===== src/rtl/matmul_pkg.sv =====
// rtl/matmul_pkg.sv - shared state encoding and default sizes for the matmul sequencer
package matmul_pkg;

  localparam int DEFAULT_DIM    = 4;
  localparam int DEFAULT_ADDR_W = 8;

  typedef enum logic [1:0] {
    ST_IDLE     = 2'b00,
    ST_RUN      = 2'b01,
    ST_DRAIN    = 2'b10,
    ST_COMPLETE = 2'b11
  } state_e;

endpackage


===== src/rtl/matmul_index_counter.sv =====
// rtl/matmul_index_counter.sv - nested i/j/k index counter, k fastest, with clear and last flag
module matmul_index_counter
  import matmul_pkg::*;
#(
  parameter int DIM   = DEFAULT_DIM,
  parameter int IDX_W = (DIM > 1) ? $clog2(DIM) : 1
) (
  input  logic             clock,
  input  logic             rst_n,
  input  logic             clr_i,
  input  logic             en_i,
  output logic [IDX_W-1:0] i_o,
  output logic [IDX_W-1:0] j_o,
  output logic [IDX_W-1:0] k_o,
  output logic             last_o
);

  localparam logic [IDX_W-1:0] MAX = IDX_W'(DIM - 1);

  logic [IDX_W-1:0] i_q, j_q, k_q;
  logic [IDX_W-1:0] i_d, j_d, k_d;

  // The full sweep wraps back to 0/0/0 so the counter idles at the origin.
  always_comb begin
    i_d = i_q;
    j_d = j_q;
    k_d = k_q;
    if (clr_i) begin
      i_d = '0;
      j_d = '0;
      k_d = '0;
    end else if (en_i) begin
      if (k_q == MAX) begin
        k_d = '0;
        if (j_q == MAX) begin
          j_d = '0;
          i_d = (i_q == MAX) ? '0 : i_q + 1'b1;
        end else begin
          j_d = j_q + 1'b1;
        end
      end else begin
        k_d = k_q + 1'b1;
      end
    end
  end

  always_ff @(posedge clock or negedge rst_n) begin
    if (!rst_n) begin
      i_q <= '0;
      j_q <= '0;
      k_q <= '0;
    end else begin
      i_q <= i_d;
      j_q <= j_d;
      k_q <= k_d;
    end
  end

  assign i_o    = i_q;
  assign j_o    = j_q;
  assign k_o    = k_q;
  assign last_o = (i_q == MAX) && (j_q == MAX) && (k_q == MAX);

endmodule


===== src/rtl/matmul_sequencer.sv =====
// rtl/matmul_sequencer.sv - address/strobe sequencer for a DIM x DIM matrix multiply
module matmul_sequencer
  import matmul_pkg::*;
#(
  parameter int DIM    = DEFAULT_DIM,
  parameter int ADDR_W = DEFAULT_ADDR_W
) (
  input  logic              clock,
  input  logic              rst_n,
  input  logic              start,
  input  logic              abort,
  output logic              rd_en,
  output logic [ADDR_W-1:0] a_addr,
  output logic [ADDR_W-1:0] b_addr,
  output logic              mac_en,
  output logic              mac_clr,
  output logic              c_we,
  output logic [ADDR_W-1:0] c_addr,
  output logic [1:0]        status,
  output logic              done
);

  localparam int                IDX_W  = (DIM > 1) ? $clog2(DIM) : 1;
  localparam logic [IDX_W-1:0]  K_LAST = IDX_W'(DIM - 1);
  localparam logic [ADDR_W-1:0] DIM_A  = ADDR_W'(DIM);

  state_e            state_q, state_d;
  logic              drain_q, drain_d;
  logic              rd_en_q, rd_en_d;
  logic              mac_en_q, mac_en_d;
  logic              mac_clr_q, mac_clr_d;
  logic              mac_last_q, mac_last_d;
  logic [ADDR_W-1:0] mac_caddr_q, mac_caddr_d;
  logic              c_we_q, c_we_d;
  logic [ADDR_W-1:0] c_addr_q, c_addr_d;

  logic [IDX_W-1:0]  i_idx, j_idx, k_idx;
  logic              idx_last, idx_en, idx_clr;

  matmul_index_counter #(.DIM(DIM), .IDX_W(IDX_W)) u_idx (
    .clock  (clock),
    .rst_n  (rst_n),
    .clr_i  (idx_clr),
    .en_i   (idx_en),
    .i_o    (i_idx),
    .j_o    (j_idx),
    .k_o    (k_idx),
    .last_o (idx_last)
  );

  // The counter always holds the index of the read presented this cycle.
  always_comb begin
    state_d = state_q;
    drain_d = 1'b0;
    idx_en  = 1'b0;
    idx_clr = 1'b0;
    case (state_q)
      ST_IDLE: begin
        if (start && !abort) state_d = ST_RUN;
      end
      ST_RUN: begin
        if (abort) begin
          state_d = ST_IDLE;
          idx_clr = 1'b1;
        end else begin
          idx_en = 1'b1;
          if (idx_last) state_d = ST_DRAIN;
        end
      end
      ST_DRAIN: begin
        if (abort) begin
          state_d = ST_IDLE;
          idx_clr = 1'b1;
        end else if (drain_q) begin
          state_d = ST_COMPLETE;
        end else begin
          drain_d = 1'b1;
        end
      end
      ST_COMPLETE: begin
        if (!start) state_d = ST_IDLE;
      end
      default: state_d = ST_IDLE;
    endcase
  end

  // Two-stage strobe pipeline; abort kills anything still in flight.
  always_comb begin
    rd_en_d     = (state_d == ST_RUN);
    mac_en_d    = rd_en_q && !abort;
    mac_clr_d   = mac_en_d && (k_idx == '0);
    mac_last_d  = mac_en_d && (k_idx == K_LAST);
    mac_caddr_d = ADDR_W'(i_idx) * DIM_A + ADDR_W'(j_idx);
    c_we_d      = mac_last_q && !abort;
    c_addr_d    = c_we_d ? mac_caddr_q : '0;
  end

  always_ff @(posedge clock or negedge rst_n) begin
    if (!rst_n) begin
      state_q     <= ST_IDLE;
      drain_q     <= 1'b0;
      rd_en_q     <= 1'b0;
      mac_en_q    <= 1'b0;
      mac_clr_q   <= 1'b0;
      mac_last_q  <= 1'b0;
      mac_caddr_q <= '0;
      c_we_q      <= 1'b0;
      c_addr_q    <= '0;
    end else begin
      state_q     <= state_d;
      drain_q     <= drain_d;
      rd_en_q     <= rd_en_d;
      mac_en_q    <= mac_en_d;
      mac_clr_q   <= mac_clr_d;
      mac_last_q  <= mac_last_d;
      mac_caddr_q <= mac_caddr_d;
      c_we_q      <= c_we_d;
      c_addr_q    <= c_addr_d;
    end
  end

  assign rd_en   = rd_en_q;
  assign a_addr  = ADDR_W'(i_idx) * DIM_A + ADDR_W'(k_idx);
  assign b_addr  = ADDR_W'(k_idx) * DIM_A + ADDR_W'(j_idx);
  assign mac_en  = mac_en_q;
  assign mac_clr = mac_clr_q;
  assign c_we    = c_we_q;
  assign c_addr  = c_addr_q;
  assign status  = state_q;
  assign done    = (state_q == ST_COMPLETE);

endmodule


===== config.mk =====
export PLATFORM = ihp-sg13g2
export DESIGN_NAME = matmul_sequencer
export DESIGN_NICKNAME = d
export VERILOG_FILES = /design/src/rtl/matmul_pkg.sv /design/src/rtl/matmul_index_counter.sv /design/src/rtl/matmul_sequencer.sv
export SDC_FILE = /design/constraint.sdc
export NUM_CORES = 1
export LEC_CHECK = 0
export ABC_AREA = 1
export BUFFER_PORTS_ARGS = -buffer_cell sg13g2_buf_2
export CAP_MARGIN = 40
export CORE_MARGIN = 22
export CORE_UTILIZATION = 40
export CTS_CLUSTER_SIZE = 5
export DETAILED_ROUTE_END_ITERATION = 16
export PLACE_DENSITY = 0.66
export SLEW_MARGIN = 5
export SYNTH_ARGS = -nofsm -noshare
export SYNTH_HDL_FRONTEND = slang
export SYNTH_HIERARCHICAL = 1
export SYNTH_SLANG_ARGS = --single-unit

===== constraint.sdc =====
create_clock -name clock -period 1.01 [get_ports clock]
set_input_delay 0.101 -clock clock [delete_from_list [all_inputs] [get_ports clock]]
set_output_delay 0.101 -clock clock [all_outputs]
set_load 0.005 [all_outputs]

==> results.yml, run 1 <==
sta:
  grt_setup_unrepaired: "false"
  tightest_slew_ns: 0.225
  slew_viol_final: 0
  slew-limit-headroom_pct: 91.0
  holdWs_ns: 0.112
  drv_fanout: 0
  fin_crit_ns: 0.937
  fin_skew_ns: 0.00944
  hold_viol: 0
  setup_viol: 0
  max_freq_mhz: 1070
  timing.final.crit_share_pct: 92.7
  totalNegativeSetupSlack_ns: 0
logic_synthesis:
  synth_top_area_share_pct: 59.6
  synth_ff_type: "dfrbpq_1"
  syn_area_per_cell_um2: 17.2
  yosys.cell_count.top_type: "dfrbpq_1"
  synthDistinctLibCells: 23
  yosysTopAreaCell: "dfrbpq_1"
  synth_common_cells: "22 x dfrbpq_1, 14 x buf_1, 10 x nand2_1, 8 x inv_1, 8 x nand2_2"
  syn_inst: 105
  synth_area_leaders: "dfrbpq_1 60%, buf_1 5.6%, nand2_2 4.8%"
  yosys_warnings: 4
  synth-seq-cells: 22
  syn_area_um2: 1810
  synth_seq_area_share_pct: 59.6
detailed_routing:
  via_per_inst: 4.76
  first_pass_iters: 4
  route.metal4.wl_um: 10
  wl_metal2_um: 1780
  metal3_length_um: 1310
  avgRoutedWirePerCell_um: 21.8
  routed_wirelength_um: 3100
  vias: 676
  drt_iter0_drc: 21
  antenna_left: 0
  drc: 0
clock_network:
  clock_latency_ns: 0.20
  path_clk_slew_ns: 0.07
  cts_sinks: 22
  cts_root_buf: "buf_2"
  cts_hold_buf: 0
  cts_made_buffers: 5
  cts_tree: "built"
  clock_path_buffers: 2
  h-tree-depth: 2
die:
  io_pins: 35
  die_height_um: 111
  initial_core_util_pct: 42.2
  core-area_um2: 4290
  die_area_um2: 12400
  taps: 0
  dieWidth_um: 111
  rows: 17
power_and_ir_drop:
  p_total_w: 0.00210
  power.density_nw_per_um2: 986
  p_leak_nw: 143
  vdd_drop_max_v: 0.00315
grt:
  grtUsageTotal_pct: 3.74
  grt_max_degree: 9
  antenna_found_initial: 0
  grt_pass1_vias: 732
  grt_overflow: 0
  grt_pass1_wl_um: 4810
placed_design:
  port_buffers: 22
  dp_hpwl_um: 2440
  gp_congestion: 0.529
finish:
  area_growth_syn_to_layout_pct: 17.6
  num_antenna_cells: 0
  final_nets: 146
  drive_gt1_share_pct: 35.9
worst_setup_path:
  cp.arrival_ns: 1.02
  critPathSlowestCell: "dfrbpq_1"
  required_ns: 1.10
  critPathBufInv: 2
  critPathCaptureType: "flip-flop"
  crit_fanout: 7
  crit-reg2reg-launch: "status[0]$_DFF_PN0_"
  slowest_delay_ns: 0.27
  startpoint: "status[0]$_DFF_PN0_"
  path_class: "reg2reg"
  cp_cell_sequence: "xnor2_1 > nor2_2 > inv_4 > buf_1 > nand3_1 > nand2_2"
  cp_top_family: "flip-flops"
  critPathLaunchType: "flip-flop"
worst_hold_path:
  worstHoldStart: "abort"
  hp-class: "in2reg"
run:
  maxCapViolations: 0
run_status:
  status: "finished, final reports clean"
==> placed cells by master (no fill, tap or decap) <==
| cell type | instances |
|---|---|
| buf_2 | 27 |
| dfrbpq_1 | 22 |
| a21oi_1 | 6 |
| nand3b_1 | 1 |
| nor3_1 | 1 |
| nor2_1 | 4 |
| o21ai_1 | 2 |
| buf_1 | 11 |
| nor2b_2 | 4 |
| xnor2_1 | 1 |
| nand2_1 | 10 |
| inv_1 | 10 |
| nor2b_1 | 1 |
| nand2_2 | 8 |
| nor3_2 | 2 |
| and2_1 | 4 |
| nand3_1 | 3 |
| nand4_1 | 1 |
| inv_2 | 4 |
| and3_1 | 1 |
| tielo | 12 |
| nor2_2 | 4 |
| nor4_1 | 1 |
| inv_4 | 2 |
==> worst register-to-register path: stages (launching register included) <==
cell	delay, ns
dfrbpq_1	0.27
xnor2_1	0.17
nor2_2	0.09
inv_4	0.05
buf_1	0.10
nand3_1	0.10
nand2_2	0.05
==> cell type report <==
type                            instances  area [um^2]
Clock buffer                            5         45.4
Clock inverter                          2         10.9
Fill cell                             259         2160
Inverter                               14         94.3
Multi-Input combinational cell         54          532
Sequential cell                        22         1080
Tie cell                               12         87.1
Timing Repair Buffer                   33          279
==> worst paths after layout <==
path,to,slack [ns],depth (start not counted)
min in group asynchronous,mac_last_q$_DFF_PN0_,0.14,1
hold / removal,mac_en$_DFF_PN0_,0.11,2
hold reg to reg,mac_caddr_q[3]$_DFF_PN0_,0.26,0
setup reg to reg,u_idx/i_o[1]$_DFFE_PN0P_,0.07,6
max in group asynchronous,mac_caddr_q[1]$_DFF_PN0_,0.57,2
setup / recovery,u_idx/i_o[1]$_DFFE_PN0P_,0.07,6
==> layer usage <==
metal | global-route usage (%) | vias to the layer above | part of all wire (%)
Metal1 | - | 392 | -
Metal2 | 9.76 | 280 | 57
Metal3 | 5.71 | 4 | 42
Metal4 | 0 | 0 | 0.32
Metal5 | 0 | - | 0
==> cells by family after synthesis <==
group / after synthesis / synth area share (%)
compound gates: 8 / 4.01
flops: 22 / 59.6
simple gates: 45 / 24.4
buf+inv: 28 / 10.8
other cells: 1 / 0.401
xor+xnor: 1 / 0.802
==> flip-flops by register name, summed over array words and instances, names as in the netlist <==
name,cells
c_addr,4
c_we,1
drain_q,1
mac_caddr_q,4
mac_clr,1
mac_en,1
mac_last_q,1
rd_en,1
status,2
u_idx/i_o,2
u_idx/j_o,2
u_idx/k_o,2
==> stage by stage <==
stage               util, %  instance area, um^2  setup WS, ns  cells
floorplan                 -                 1890         0.159    116
global placement       48.2                 2070         0.131    135
detailed placement     48.2                 2070         0.103    135
CTS                    49.5                 2120        0.0556    142
global route           49.6                 2130       0.00516    142
finish                 49.6                 2130        0.0735    142
==> timing repair <==
item,4_1_cts,5_1_grt
setup buffers,0,0
hold endpoints to repair,0,0
setup endpoints to repair,0,2
gates resized for setup,0,1
==> power by group <==
group | internal (W) | switching, W
logic | 0.000163 | 0.000205
clock network | 0.000105 | 0.000180
registers | 0.00139 | 0.0000566
total | 0.00166 | 0.000441
Power figures use the tool's default switching activity.
==> run 2: changes to the inputs <==
Settings changed: CORE_AREA set to 22 22 85 88, CORE_MARGIN 22 to unset, CORE_UTILIZATION 40 to unset, DIE_AREA set to 0 0 107 110, MAX_ROUTING_LAYER set to Metal4, PLACE_DENSITY 0.66 to 0.72, SYNTH_HIERARCHICAL 1 to unset.
==> run 2 against run 1 <==
Effect of this change:
- flip-flop and latch count unchanged
- clock-buffer cell count unchanged
- combinational power decreased by 17%
- synthesized cell count decreased by 3.8%
- final area decreased by 7.3%
- worst setup slack improved by 0.047 ns
- largest cell class unchanged
- clock power decreased by 2%
- highest routed layer unchanged
- worst hold slack got worse by 0.048 ns
- via count decreased by 8.0%
- critical path depth unchanged
- final cell count decreased by 7.7%
==> results.yml, run 2 <==
sta:
  max_freq_mhz: 1120
  slew-limit-headroom_pct: 93.0
  fin_skew_ns: 0.0116
  totalNegativeSetupSlack_ns: 0
  slew_viol_final: 0
  setup_viol: 0
  drv_fanout: 0
  holdWs_ns: 0.0633
  grt_setup_unrepaired: "false"
  timing.final.crit_share_pct: 88.1
  setup_ws_ns: 0.120
  tightest_slew_ns: 0.176
  fin_crit_ns: 0.890
  hold_viol: 0
detailed_routing:
  drt_iter0_drc: 30
  vias: 622
  avgRoutedWirePerCell_um: 22.4
  routed_wirelength_um: 2940
  antenna_left: 0
  route.metal4.wl_um: 44
  first_pass_iters: 4
  metal3_length_um: 1220
  wl_metal2_um: 1670
  drc: 0
  via_per_inst: 4.75
logic_synthesis:
  synth-simple-area-share_pct: 20.3
  syn_area_per_cell_um2: 16.9
  synth_ff_type: "dfrbpq_1"
  yosysTopAreaCell: "dfrbpq_1"
  syn_inst: 101
  synth-seq-cells: 22
  synth_top_area_share_pct: 63.3
  synthMuxAreaShare_pct: 0
  yosys.area_share.xor_xnor_pct: 0.853
  yosys.cell_count.top_type: "dfrbpq_1"
  synth_common_cells: "22 x dfrbpq_1, 16 x nand2_1, 14 x buf_1, 10 x inv_1, 8 x nor2_1"
  synth-compound-area-share_pct: 5.33
  synth_seq_area_share_pct: 63.3
  syn_area_um2: 1700
  yosys_warnings: 1
  synth_comb_area_leader: "simple AND/OR/NAND/NOR gates"
  synth_area_leaders: "dfrbpq_1 63%, nand2_1 6.8%, buf_1 6.0%"
  synthDistinctLibCells: 17
placed_design:
  placed_area_um2: 1910
  post-place-ws_ns: 0.162
  gp_congestion: 0.608
  dp_hpwl_um: 2390
  port_buffers: 22
grt:
  grt_overflow: 0
  use_metal2_pct: 9.89
  grt_pass1_vias: 669
  metal3_usage_pct: 5.64
  grtUsageTotal_pct: 5.21
  top_usage_layer: "Metal2"
  antenna_found_initial: 0
  grt_pass1_wl_um: 4520
  use_metal4_pct: 0
  grt_max_degree: 9
die:
  io_pins: 35
  rows: 17
  initial_core_util_pct: 42.1
  dieWidth_um: 107
  core-area_um2: 4040
  die_area_um2: 11800
  die_height_um: 110
  taps: 0
clock_network:
  cts_root_buf: "buf_2"
  cts_setup_buffers: 0
  cts_made_buffers: 5
  cts_hold_buf: 0
  cts_tree: "built"
  h-tree-depth: 2
  cts_resized: 0
  clock_path_buffers: 2
  clock_latency_ns: 0.19
  cts_sinks: 22
  path_clk_slew_ns: 0.07
worst_setup_path:
  critPathLaunchType: "flip-flop"
  critPathCaptureType: "flip-flop"
  cp.arrival_ns: 0.96
  crit_fanout: 6
  reg2reg_slack_ns: 0.12
  required_ns: 1.08
  path_class: "reg2reg"
power_and_ir_drop:
  swShare_pct: 20.2
  p_sw_w: 0.000408
  intPower_w: 0.00162
  pwr-share-clk_pct: 13.7
  p_leak_nw: 135
  vdd_drop_max_v: 0.00415
  pwr-share-comb_pct: 15.1
  power.density_nw_per_um2: 1030
  seqPwrFrac_pct: 71.2
finish:
  num_antenna_cells: 0
  final_cell_mix: "28 x buf_2, 22 x dfrbpq_1, 15 x nand2_1"
  drive_gt1_share_pct: 26.0
  area_growth_syn_to_layout_pct: 15.8
  stdcell_area_um2: 1970
  final_common_cell: "buf_2"
  final_nets: 135
run_status:
  status: "finished, final reports clean"
worst_hold_path:
  hp-class: "in2reg"
run:
  maxCapViolations: 0
-- run 2: changes by cell type in the layout (fill, tap and decap cells not counted), moves of 2 or more --
cell / delta
nand2_2: -5
buf_1: -8
inv_1: +2
nor2b_2: -4
inv_2: -4
nor3_1: +2
nor2_2: -2
nand2_1: +5
nor3_2: -2
nor2b_1: +3
nor2_1: +4
-- run 2: power groups by stage --
| stage | logic, W | clock network (W) | registers, W |
|---|---|---|---|
| floorplan | 0.000169 | 0 | 0.00145 |
| global placement | 0.000303 | 0 | 0.00146 |
| detailed placement | 0.000311 | 0 | 0.00146 |
| CTS | 0.000312 | 0.000292 | 0.00144 |
| global route | 0.000350 | 0.000315 | 0.00146 |
| finish | 0.000306 | 0.000278 | 0.00144 |
-- run 2: routing by layer --
layer / vias up / part of all wire [%]
Metal1: 363 / -
Metal2: 253 / 57
Metal3: 6 / 41
Metal4: 0 / 1.5
Metal5: - / 0
-- run 2: metrics by stage --
step                      total power, W  utilization (%)  cells
after floorplan                  0.00162                -    112
after global placement           0.00176             47.3    124
after detailed placement         0.00177             47.3    124
after CTS                        0.00205             48.7    131
after global routing             0.00212             48.8    131
final                            0.00203             48.8    131
-- run 2: cells by family after synthesis --
group,Yosys count
simple gates,42
buf+inv,25
flops,22
compound gates,10
xor+xnor,1
other cells,1
-- run 2: area by class of cell --
cell class / count / area [um^2]
fill: 247 / 2070
sequential: 22 / 1080
multi-input combinational: 53 / 454
timing repair buffer: 26 / 230
tie: 12 / 87.1
inverter: 11 / 65.3
clock buffer: 5 / 45.4
clock inverter: 2 / 10.9
-- run 2: worst max-delay path, cell delays in order (launching register included) --
cell	delay [ns]
dfrbpq_1	0.24
nand2_1	0.13
nor2_2	0.09
nand2_2	0.09
nor2b_1	0.11
nor2_1	0.05
nor2_1	0.05
-- run 2: path summary, 6_finish.rpt --
path                                          start                  endpoint  cells past startpoint
min reg2reg                u_idx.i_o[1]$_DFFE_PN0P_  mac_caddr_q[3]$_DFF_PN0_                      0
max                        u_idx.k_o[0]$_DFFE_PN0P_  u_idx.i_o[1]$_DFFE_PN0P_                      6
min                                           abort         drain_q$_DFF_PN0_                      2
min in group asynchronous                     rst_n       status[0]$_DFF_PN0_                      1
max in group asynchronous                     rst_n          mac_en$_DFF_PN0_                      2
max reg2reg                u_idx.k_o[0]$_DFFE_PN0P_  u_idx.i_o[1]$_DFFE_PN0P_                      6
